File: src/rtl/audio_mix_engine.sv
// N-channel AC97 PCM mixer: snapshots channel levels on each frame strobe, accumulates
// one channel per bit clock, scales/saturates, and presents the result one frame later.
module audio_mix_engine #(
  parameter int NUM_CH  = 4,
  parameter int LEVEL_W = 4,
  parameter int OUT_W   = 20,
  parameter int VOL_W   = 4
) (
  input  logic                        ac97_bitclk,
  input  logic                        reset_n,
  input  logic                        ac97_strobe,
  input  logic                        mix_enable,
  input  logic [NUM_CH*LEVEL_W-1:0]   ch_level,
  input  logic [NUM_CH-1:0]           ch_left_en,
  input  logic [NUM_CH-1:0]           ch_right_en,
  input  logic [VOL_W-1:0]            vol_left,
  input  logic [VOL_W-1:0]            vol_right,
  output logic [OUT_W-1:0]            ac97_out_slot3,
  output logic [OUT_W-1:0]            ac97_out_slot4,
  output logic                        sample_valid,
  output logic                        clip_left,
  output logic                        clip_right,
  output logic                        busy
);

  localparam int ACC_W  = LEVEL_W + $clog2(NUM_CH) + 1;
  localparam int FULL_W = ACC_W + (1 << VOL_W) - 1;
  localparam int EXT_W  = (FULL_W > OUT_W) ? FULL_W : OUT_W;
  localparam int IDX_W  = (NUM_CH > 1) ? $clog2(NUM_CH) : 1;

  localparam logic [IDX_W-1:0]        LAST_IDX = IDX_W'(NUM_CH - 1);
  localparam logic [ACC_W-1:0]        MID      = ACC_W'(1) << (LEVEL_W - 1);
  localparam logic [OUT_W-1:0]        OMAX     = {1'b0, {(OUT_W-1){1'b1}}};
  localparam logic [OUT_W-1:0]        OMIN     = {1'b1, {(OUT_W-1){1'b0}}};
  localparam logic signed [EXT_W-1:0] SMAX     = EXT_W'(OMAX);
  localparam logic signed [EXT_W-1:0] SMIN     = ~SMAX;

  typedef enum logic [1:0] {IDLE, ACCUM, SCALE} state_t;

  state_t                      r_state, w_next;
  logic [NUM_CH*LEVEL_W-1:0]   r_lvl;
  logic [NUM_CH-1:0]           r_len, r_ren;
  logic [VOL_W-1:0]            r_vol_l, r_vol_r;
  logic                        r_men;
  logic [IDX_W-1:0]            r_idx;
  logic signed [ACC_W-1:0]     r_acc_l, r_acc_r;
  logic [OUT_W-1:0]            r_pend_l, r_pend_r, r_slot_l, r_slot_r;
  logic                        r_pclip_l, r_pclip_r, r_clip_l, r_clip_r;
  logic                        r_valid;

  logic [LEVEL_W-1:0]          w_lvl;
  logic signed [ACC_W-1:0]     w_s;
  logic signed [EXT_W-1:0]     w_vl, w_vr;
  logic [OUT_W:0]              w_sat_l, w_sat_r;

  // Returns {clip, saturated sample}
  function automatic logic [OUT_W:0] sat(input logic signed [EXT_W-1:0] v);
    if (v > SMAX)      sat = {1'b1, OMAX};
    else if (v < SMIN) sat = {1'b1, OMIN};
    else               sat = {1'b0, v[OUT_W-1:0]};
  endfunction

  always_comb begin
    w_lvl   = r_lvl[r_idx*LEVEL_W +: LEVEL_W];
    w_s     = ACC_W'(w_lvl) - MID;
    w_vl    = EXT_W'(r_acc_l) <<< r_vol_l;
    w_vr    = EXT_W'(r_acc_r) <<< r_vol_r;
    w_sat_l = sat(w_vl);
    w_sat_r = sat(w_vr);
  end

  always_ff @(posedge ac97_bitclk or negedge reset_n) begin
    if (!reset_n) r_state <= IDLE;
    else          r_state <= w_next;
  end

  always_comb begin
    w_next = r_state;
    if (ac97_strobe) begin
      w_next = ACCUM;
    end else begin
      case (r_state)
        ACCUM:   if (r_idx == LAST_IDX) w_next = SCALE;
        SCALE:   w_next = IDLE;
        default: w_next = r_state;
      endcase
    end
  end

  // A strobe overrides SCALE too, so an aborted frame never reaches pending.
  always_ff @(posedge ac97_bitclk or negedge reset_n) begin
    if (!reset_n) begin
      r_lvl     <= '0;
      r_len     <= '0;
      r_ren     <= '0;
      r_vol_l   <= '0;
      r_vol_r   <= '0;
      r_men     <= 1'b0;
      r_idx     <= '0;
      r_acc_l   <= '0;
      r_acc_r   <= '0;
      r_pend_l  <= '0;
      r_pend_r  <= '0;
      r_pclip_l <= 1'b0;
      r_pclip_r <= 1'b0;
      r_slot_l  <= '0;
      r_slot_r  <= '0;
      r_clip_l  <= 1'b0;
      r_clip_r  <= 1'b0;
      r_valid   <= 1'b0;
    end else begin
      r_valid <= ac97_strobe;
      if (ac97_strobe) begin
        r_slot_l <= r_pend_l;
        r_slot_r <= r_pend_r;
        r_clip_l <= r_pclip_l;
        r_clip_r <= r_pclip_r;
        r_lvl    <= ch_level;
        r_len    <= ch_left_en;
        r_ren    <= ch_right_en;
        r_vol_l  <= vol_left;
        r_vol_r  <= vol_right;
        r_men    <= mix_enable;
        r_acc_l  <= '0;
        r_acc_r  <= '0;
        r_idx    <= '0;
      end else begin
        case (r_state)
          ACCUM: begin
            if (r_len[r_idx]) r_acc_l <= r_acc_l + w_s;
            if (r_ren[r_idx]) r_acc_r <= r_acc_r + w_s;
            if (r_idx != LAST_IDX) r_idx <= r_idx + 1'b1;
          end
          SCALE: begin
            if (r_men) begin
              r_pend_l  <= w_sat_l[OUT_W-1:0];
              r_pend_r  <= w_sat_r[OUT_W-1:0];
              r_pclip_l <= w_sat_l[OUT_W];
              r_pclip_r <= w_sat_r[OUT_W];
            end else begin
              r_pend_l  <= '0;
              r_pend_r  <= '0;
              r_pclip_l <= 1'b0;
              r_pclip_r <= 1'b0;
            end
          end
          default: ;
        endcase
      end
    end
  end

  assign ac97_out_slot3 = r_slot_l;
  assign ac97_out_slot4 = r_slot_r;
  assign sample_valid   = r_valid;
  assign clip_left      = r_clip_l;
  assign clip_right     = r_clip_r;
  assign busy           = (r_state != IDLE);

endmodule

File: config.mk
export PLATFORM = ihp-sg13g2
export DESIGN_NAME = audio_mix_engine
export DESIGN_NICKNAME = d
export VERILOG_FILES = /design/src/rtl/audio_mix_engine.sv
export SDC_FILE = /design/constraint.sdc
export NUM_CORES = 1
export LEC_CHECK = 0
export ABC_AREA = 1
export BUFFER_PORTS_ARGS = -buffer_cell sg13g2_buf_2
export CAP_MARGIN = 25
export CORE_MARGIN = 30
export CORE_UTILIZATION = 58
export CTS_CLUSTER_DIAMETER = 100
export DETAILED_ROUTE_END_ITERATION = 12
export PLACE_DENSITY_LB_ADDON = 0.12
export REMOVE_ABC_BUFFERS = 1
export SLEW_MARGIN = 20
export SYNTH_ARGS = -nofsm -noshare
export SYNTH_HDL_FRONTEND = slang
export SYNTH_SLANG_ARGS = --single-unit
File: constraint.sdc
create_clock -name ac97_bitclk -period 1.7 [get_ports ac97_bitclk]
set_clock_uncertainty 0.1 [all_clocks]
set_input_delay 0.255 -clock ac97_bitclk [delete_from_list [all_inputs] [get_ports ac97_bitclk]]
set_output_delay 0.255 -clock ac97_bitclk [all_outputs]
set_load 0.1 [all_outputs]
==> results.cfg, run 1 <==
[run_status]
outcome = complete, but fails checks
violations = fanout limit

[setup_path]
r2r_start = r_idx[0]
cp.required_ns = 1.85
r2r_slack_ns = 0.11
crit_fanout = 7
start_kind = flip-flop
crit_arrival_ns = 1.74
worstRegToRegCells = 15
cp-end-kind = flip-flop
r2r-end = r_acc_l[6]
crit_type = flip-flop to flip-flop

[finish]
register_area_um2 = 6666
fin_util_pct = 74.30
multi_input_area_um2 = 4766
n_fill_cell = 906
drive_gt1_share_pct = 17.38
nNetsFinal = 1054
layout.cells.non_filler = 1024
area_growth_pct = 25.46
n_antenna_cell = 0

[grt]
antenna_found_initial = 0
grtUsagemetal2_pct = 19.49
grt_pass1_wl_mm = 38.37
use_metal4_pct = 0.2902
overflow = 0
grt_busiest_layer = Metal2
grt_max_degree = 17
grt_util_metal3_pct = 11.64
first_global_vias = 6038
grtUsageTotal_pct = 7.638

[power]
finalPower_mw = 12.04
power_leakage_nw = 463.2
ir_drop_v = 0.01893
power_density_nw_per_um2 = 772.9

[run]
max-cap-violations = 0

[cts]
cts_max_path_buffers = 3
cts.sinks = 136
clk_latency_ns = 0.37
cts_tree = built
clk_pin_slew_ns = 0.02
htree_levels = 5
cts_root_buf = buf_8
cts_made_buffers = 49

[sta]
drv_fanout = 1
fmax_mhz = 627.1
worst_slew_pin_slew_ns = 0.2554
min_period_ns = 1.595
setup_viol = 0
slew_viol_final = 0
finalSetupTns_ns = 0
hold_violations = 0
finalCritPeriodShare_pct = 93.81
holdWs_ns = 0.04741
max-slew-margin-rel_pct = 89.81

[placement]
place_congestion = 0.5163
port_buffers = 79
dp_hpwl_mm = 17.99
place_inst = 924

[synth]
synthTopCellsByArea = dfrbpq_1 (54%), o21ai_1 (11%), nand2_1 (7.1%), nor2_1 (4.1%), a21oi_1 (4.0%)
synth_most_common_cell = o21ai_1
syn_area_um2 = 12410
syn_inst = 801
yosysSeqAreaShare_pct = 53.68
yosys-top-cells-count = o21ai_1 (157), dfrbpq_1 (136), nand2_1 (121)
ys.flop_type = dfrbpq_1
synth.top_cell.area_share_pct = 53.68
yosysWarnings = 1
yosys_register_bits = 136
yosysUniqueCellTypes = 32
avgSynthCellArea_um2 = 15.50
yosysTopAreaCell = dfrbpq_1

[die]
start_util_pct = 59.22
fp.dieW_um = 206.3
die_area_um2 = 42560
dieHeight_um = 206.3
tapCellCount = 0
row_count = 38
core_um2 = 20960
boundaryPins = 80

[hold_path]
hold_path_class = primary input to async pin

[detailed_routing]
wl_per_cell_um = 23.74
vias_per_cell = 5.906
drtPass1Iterations = 4
via_count = 6048
drc = 0
routed_wl_mm = 24.31
drt_iter0_markers = 267
final_antenna_net_count = 0
## flip-flops by register name, indices dropped and copies added, names as in the netlist
name,count
r_vol_r,4
r_state,2
r_pend_l,20
ac97_out_slot3,20
clip_right,1
r_ren,4
sample_valid,1
r_vol_l,4
r_pclip_l,1
r_acc_l,7
clip_left,1
r_lvl,16
r_men,1
ac97_out_slot4,20
r_pend_r,20
r_idx,2
r_acc_r,7
r_pclip_r,1
r_len,4
## report_power, final
| group | switching, mW | internal [mW] |
|---|---|---|
| combinational | 1.89 | 0.886 |
| sequential | 0.232 | 5.07 |
| clock | 1.16 | 2.80 |
| total | 3.28 | 8.76 |
## metal layers
metal / wire [um] / vias to the layer above
Metal2: 13110 / 2700
Metal1: - / 3169
Metal4: 1034 / 0
Metal5: 0 / -
Metal3: 10170 / 179
## logic make-up (layout without fill, tap and decap cells)
kind of cell	count (synthesis)	after routing	synth area share (%)
xor gates and xnor gates	8	8	0.9355
DFF	136	136	53.68
muxes	20	20	2.924
and+or+nand+nor	273	273	17.83
buffers and inverters	141	364	8.025
AOI/OAI and AO/OA	223	223	16.60
## stage by stage
stage	area, um^2	worst slack, ns
final	15570	0.1053
after global routing	15570	-0.01174
after CTS	15450	0.06183
after floorplan	11960	-0.4547
after detailed placement	13360	0.05984
after global placement	13360	0.1708
## critical path, cell delays in order (launching register included)
cell	delay [ns]
dfrbpq_2	0.21
buf_8	0.09
inv_4	0.04
nor2_1	0.05
nor3_1	0.16
nor3_1	0.11
o21ai_1	0.16
nand2_2	0.08
nand2_2	0.05
nand2_2	0.06
nand2_2	0.05
nand3_1	0.10
nand2_1	0.07
nand2_2	0.05
nand3_1	0.05
nand2_2	0.04
## area by class of cell
cell class	count	share of cell area (%)
repair buffers	212	13.17
clock buffers	49	9.659
inverters	95	3.484
flip-flops and latches	136	42.81
multi-input cells	524	30.61
clock inverters	8	0.2796
## worst max path at each step
stage	slack (ns)	from	to
finish	0.11	r_idx[0]	r_acc_l[6]
detailed placement	0.06	r_idx[0]	r_acc_l[6]
floorplan	-0.45	ac97_strobe	r_pclip_l
global route	-0.01	r_idx[0]	r_acc_l[6]
global placement	0.17	r_idx[0]	r_acc_l[6]
CTS	0.06	r_idx[0]	r_acc_l[6]
## repair_timing
action | 4_1_cts | 5_1_grt
setup buffers | 0 | 10
gates resized for setup | 0 | 11
endpoints found under the hold margin | 33 | 0
setup endpoints to repair | 0 | 25
hold buffers | 33 | 0
## cells in the final DEF, fill, tap and decap left out, types with 6 or more instances in the layout
cell,n
a21oi_1,55
dfrbpq_1,134
nor3_1,8
nand3_1,22
nor2_1,70
buf_1,86
inv_1,95
mux2_1,20
nand2_1,119
buf_2,90
nand2b_1,11
buf_16,16
o21ai_1,157
nand2_2,13
xnor2_1,8
nor2_2,6
buf_8,36
dlygate4sd3_1,33
(Power assumes the default switching activity.)
==> run 2, diff against run 1 <==
--- a/config.mk
+++ b/config.mk
@@ -9,10 +9,9 @@
 export BUFFER_PORTS_ARGS = -buffer_cell sg13g2_buf_2
 export CAP_MARGIN = 25
 export CORE_MARGIN = 30
-export CORE_UTILIZATION = 58
+export CORE_UTILIZATION = 30
 export CTS_CLUSTER_DIAMETER = 100
 export DETAILED_ROUTE_END_ITERATION = 12
-export PLACE_DENSITY_LB_ADDON = 0.12
 export REMOVE_ABC_BUFFERS = 1
 export SLEW_MARGIN = 20
 export SYNTH_ARGS = -nofsm -noshare
==> results.cfg, run 2 (same netlist as run 1, synthesis figures left out) <==
[run_status]
outcome = complete, but fails checks
violations = fanout limit

[die]
tapCellCount = 0
boundaryPins = 80
dieHeight_um = 263.4
die_area_um2 = 69380
core_um2 = 40680
start_util_pct = 30.51
row_count = 53
fp.dieW_um = 263.4

[grt]
grt_pass1_wl_mm = 38.69
overflow = 0
first_global_vias = 5945
grt_max_degree = 17
grtUsageTotal_pct = 4.796
antenna_found_initial = 0

[hold_path]
hold_path_class = primary input to flip-flop

[setup_path]
cp-end-kind = flip-flop
crit_fanout = 7
crit_arrival_ns = 1.67
cp.required_ns = 1.84
start_kind = flip-flop
crit_type = flip-flop to flip-flop

[run]
max-cap-violations = 0

[sta]
setup_viol = 0
slew_viol_final = 0
finalCritPeriodShare_pct = 89.85
hold_violations = 0
min_period_ns = 1.527
worst_slew_pin_slew_ns = 0.3039
max-slew-margin-rel_pct = 87.88
fin_ws_ns = 0.1725
drv_fanout = 1
fmax_mhz = 654.7
grt_setup_unrepaired = yes

[finish]
area_growth_pct = 25.14
n_fill_cell = 2572
drive_gt1_share_pct = 17.98
layout.cells.non_filler = 1012
n_antenna_cell = 0
nNetsFinal = 1042
final_cell_mix = o21ai_1 (157), dfrbpq_1 (134), nand2_1 (120)
register_area_um2 = 6666
final_common_cell = o21ai_1
multi_input_area_um2 = 4757

[placement]
dp_hpwl_mm = 18.90
place_inst = 920
port_buffers = 79
place_congestion = 0.4968
pre_cts_slack_ns = 0.09245

[cts]
cts_made_buffers = 49
htree_levels = 5
cts_tree = built
cts_root_buf = buf_8
clk_latency_ns = 0.37
cts_max_path_buffers = 3
clk_pin_slew_ns = 0.03
cts.sinks = 136

[detailed_routing]
route.metal4.wl_um = 317
via_count = 5773
final_antenna_net_count = 0
vias_per_cell = 5.705
drt_iter0_markers = 228
routed_wl_mm = 24.69
drtPass1Iterations = 6
dr_wl_metal3_mm = 11.11
drc = 0
metal2_length_mm = 13.27
wl_per_cell_um = 24.40

[power]
power_density_nw_per_um2 = 771.2
power_leakage_nw = 1672
ir_drop_v = 0.03785
## run 2: cell types whose count changed in the layout (fill, tap and decap cells not counted), sizes merged
cell  delta
buf     -12
## run 2: worst max-delay path: stages, from the launching register on
cell and delay, ns:
dfrbpq_1 0.23, inv_2 0.10, o21ai_1 0.15, inv_1 0.06, o21ai_1 0.12, nand2_1 0.09
nand3_1 0.05, nand3_1 0.10, buf_4 0.12, buf_1 0.12, o21ai_1 0.06, nand2_1 0.08
o21ai_1 0.04
## run 2: area by class of cell
| class | instances | area share (%) |
|---|---|---|
| multi-input cells | 524 | 30.63 |
| repair buffers | 200 | 13.00 |
| flip-flops and latches | 136 | 42.92 |
| inverters | 95 | 3.493 |
| clock inverters | 8 | 0.2803 |
| clock buffers | 49 | 9.683 |
## run 2: metrics by stage
stage | power, mW | area [um^2] | hold slack [ns] | setup TNS [ns] | util [%]
after global placement | 7.938 | 13410 | 0.1813 | 0 | 32.96
after detailed placement | 7.979 | 13420 | 0.1857 | 0 | 32.99
after CTS | 12.05 | 15510 | 0.1024 | 0 | 38.12
final | 11.98 | 15530 | 0.09556 | 0 | 38.19
after global routing | 12.53 | 15530 | 0.1248 | -0.001758 | 38.19
after floorplan | 7.257 | 11960 | 0.1686 | -18.39 | -
## run 2: metal layers
layer   vias up  track usage [%]  part of all wire (%)
Metal1     3132                -                     -
Metal2     2573            11.75                    54
Metal3       68            7.812                    45
Metal4        0          0.01869                   1.3
Metal5        -                0                     0
## run 2: power by group
part	internal [mW]	switching [mW]
sequential	5.07	0.228
combinational	0.858	1.84
clock	2.80	1.18
total	8.73	3.25
## run 2: final timing paths
kind,startpoint,to,slack [ns],cells after the start
hold / removal,ac97_strobe,r_men,0.1,4
setup / recovery,r_acc_r[6],r_pend_r[3],0.17,12
setup reg to reg,r_acc_r[6],r_pend_r[3],0.17,12
min in group asynchronous,reset_n,r_pend_l[16],0.18,2
max in group asynchronous,reset_n,r_ren[0],0.87,3
hold reg to reg,r_men,r_men,0.19,2
## run 2: repair_timing
| item | in CTS | in global routing |
|---|---|---|
| setup buffers | 0 | 2 |
| gates resized for setup | 0 | 5 |
| hold endpoints to repair | 33 | 0 |
| setup endpoints to repair | 0 | 9 |
| hold buffers | 33 | 0 |
==> run 3, diff against run 2 <==
--- a/config.mk
+++ b/config.mk
@@ -12,6 +12,7 @@
 export CORE_UTILIZATION = 30
 export CTS_CLUSTER_DIAMETER = 100
 export DETAILED_ROUTE_END_ITERATION = 12
+export MAX_ROUTING_LAYER = Metal4
 export REMOVE_ABC_BUFFERS = 1
 export SLEW_MARGIN = 20
 export SYNTH_ARGS = -nofsm -noshare
==> results.cfg, run 3 (same netlist as run 1, synthesis figures left out) <==
[run_status]
outcome = complete, but fails checks
violations = fanout limit

[cts]
cts.sinks = 136
cts_root_buf = buf_8
cts_max_path_buffers = 3
clk_pin_slew_ns = 0.03
cts_made_buffers = 49
clk_latency_ns = 0.37
cts_tree = built
htree_levels = 5

[placement]
place_congestion = 0.6129
place_area_um2 = 13420
port_buffers = 79
dp_hpwl_mm = 18.90

[sta]
setup_viol = 0
fmax_mhz = 651.2
slew_viol_final = 0
max-slew-margin-rel_pct = 87.88
drv_fanout = 1
grt_setup_unrepaired = yes
min_period_ns = 1.536
finalCritPeriodShare_pct = 90.33
hold_violations = 0
worst_slew_pin_slew_ns = 0.3039

[setup_path]
worstPathCellList = inv_2, o21ai_1, a21oi_1, o21ai_1, nor2b_1, nand3b_1, o21ai_1, o21ai_1, o21ai_1
cpPeakStageDelay_ns = 0.21
crit_type = flip-flop to flip-flop
r2r_start = r_acc_l[6]
startpoint = r_acc_l[6]
cp-end-kind = flip-flop
crit_fanout = 7
start_kind = flip-flop
crit_top_cell = o21ai_1
cp_slowest_cell = dfrbpq_1
crit_arrival_ns = 1.68
cp.required_ns = 1.84

[die]
die_area_um2 = 69380
dieHeight_um = 263.4
fp.dieW_um = 263.4
start_util_pct = 30.51
tapCellCount = 0
core_um2 = 40680
row_count = 53
boundaryPins = 80

[run]
max-cap-violations = 0

[grt]
grtUsageTotal_pct = 6.633
first_global_vias = 5974
antenna_found_initial = 0
overflow = 0
grt_pass1_wl_mm = 38.80
grt_max_degree = 17

[finish]
final_cell_mix = o21ai_1 (157), dfrbpq_1 (134), nand2_1 (120)
n_antenna_cell = 0
final_common_cell = o21ai_1
fin_util_pct = 38.19
nNetsFinal = 1042
area_growth_pct = 25.14
final_cell_area_um2 = 15530
drive_gt1_share_pct = 17.98

[power]
power_density_nw_per_um2 = 771.6
power_leakage_nw = 1672
finalPower_mw = 11.98
ir_drop_v = 0.03795

[detailed_routing]
drc = 0
wl_per_cell_um = 24.37
via_count = 5741
final_antenna_net_count = 0
routed_wl_mm = 24.66
drtPass1Iterations = 6
vias_per_cell = 5.673
drt_iter0_markers = 221

[hold_path]
hold_path_class = primary input to flip-flop
min_from = ac97_strobe
==> run 3: final cells by class <==
| cell class | instances | area (um^2) |
|---|---|---|
| clock buffer | 49 | 1504 |
| clock inverter | 8 | 43.55 |
| fill | 2572 | 25140 |
| inverter | 95 | 542.5 |
| multi-input combinational | 524 | 4757 |
| sequential | 136 | 6666 |
| timing repair buffer | 200 | 2019 |
==> run 3: final timing paths <==
| kind | end | slack (ns) | cells past startpoint |
|---|---|---|---|
| setup reg to reg | r_pend_l[15] | 0.16 | 9 |
| setup / recovery | r_pend_l[15] | 0.16 | 9 |
| max in group asynchronous | r_ren[0] | 0.88 | 3 |
| min in group asynchronous | r_pend_l[16] | 0.18 | 2 |
| hold reg to reg | ac97_out_slot3[11] | 0.19 | 2 |
| hold / removal | r_men | 0.1 | 4 |
==> run 3: where the power goes <==
group	switching (mW)	internal, mW
clock network	1.18	2.80
registers	0.229	5.07
logic	1.84	0.858
total	3.25	8.73
==> run 3: critical path, delay by kind of cell, from the launching register on <==
family / cells / cell delay (ns)
AOI/OAI and AO/OA: 6 / 0.79
buffers and inverters: 1 / 0.09
DFF: 1 / 0.21
and+or+nand+nor: 2 / 0.21
==> run 3: timing repair <==
action                     CTS  global route
hold endpoints to repair    33             0
setup buffers                0             2
gates resized for setup      0             5
hold buffers                33             0
setup endpoints to repair    0            10
==> run 3: stage by stage <==
step	hold slack [ns]	std cells	TNS, ns	setup WS [ns]
floorplan	0.1686	755	-18.39	-0.4547
global placement	0.1813	918	0	0.1174
detailed placement	0.1857	920	0	0.09245
CTS	0.1024	1010	0	0.08189
global route	0.1243	1012	-0.001976	-0.001976
finish	0.09736	1012	0	0.1643
==> run 3: metal layers <==
layer | vias up | track usage [%] | wire [um]
Metal2 | 2562 | 11.78 | 13300
Metal4 | 0 | 0 | 228
Metal3 | 52 | 7.802 | 11130
Metal1 | 3127 | - | -
Metal5 | - | - | 0
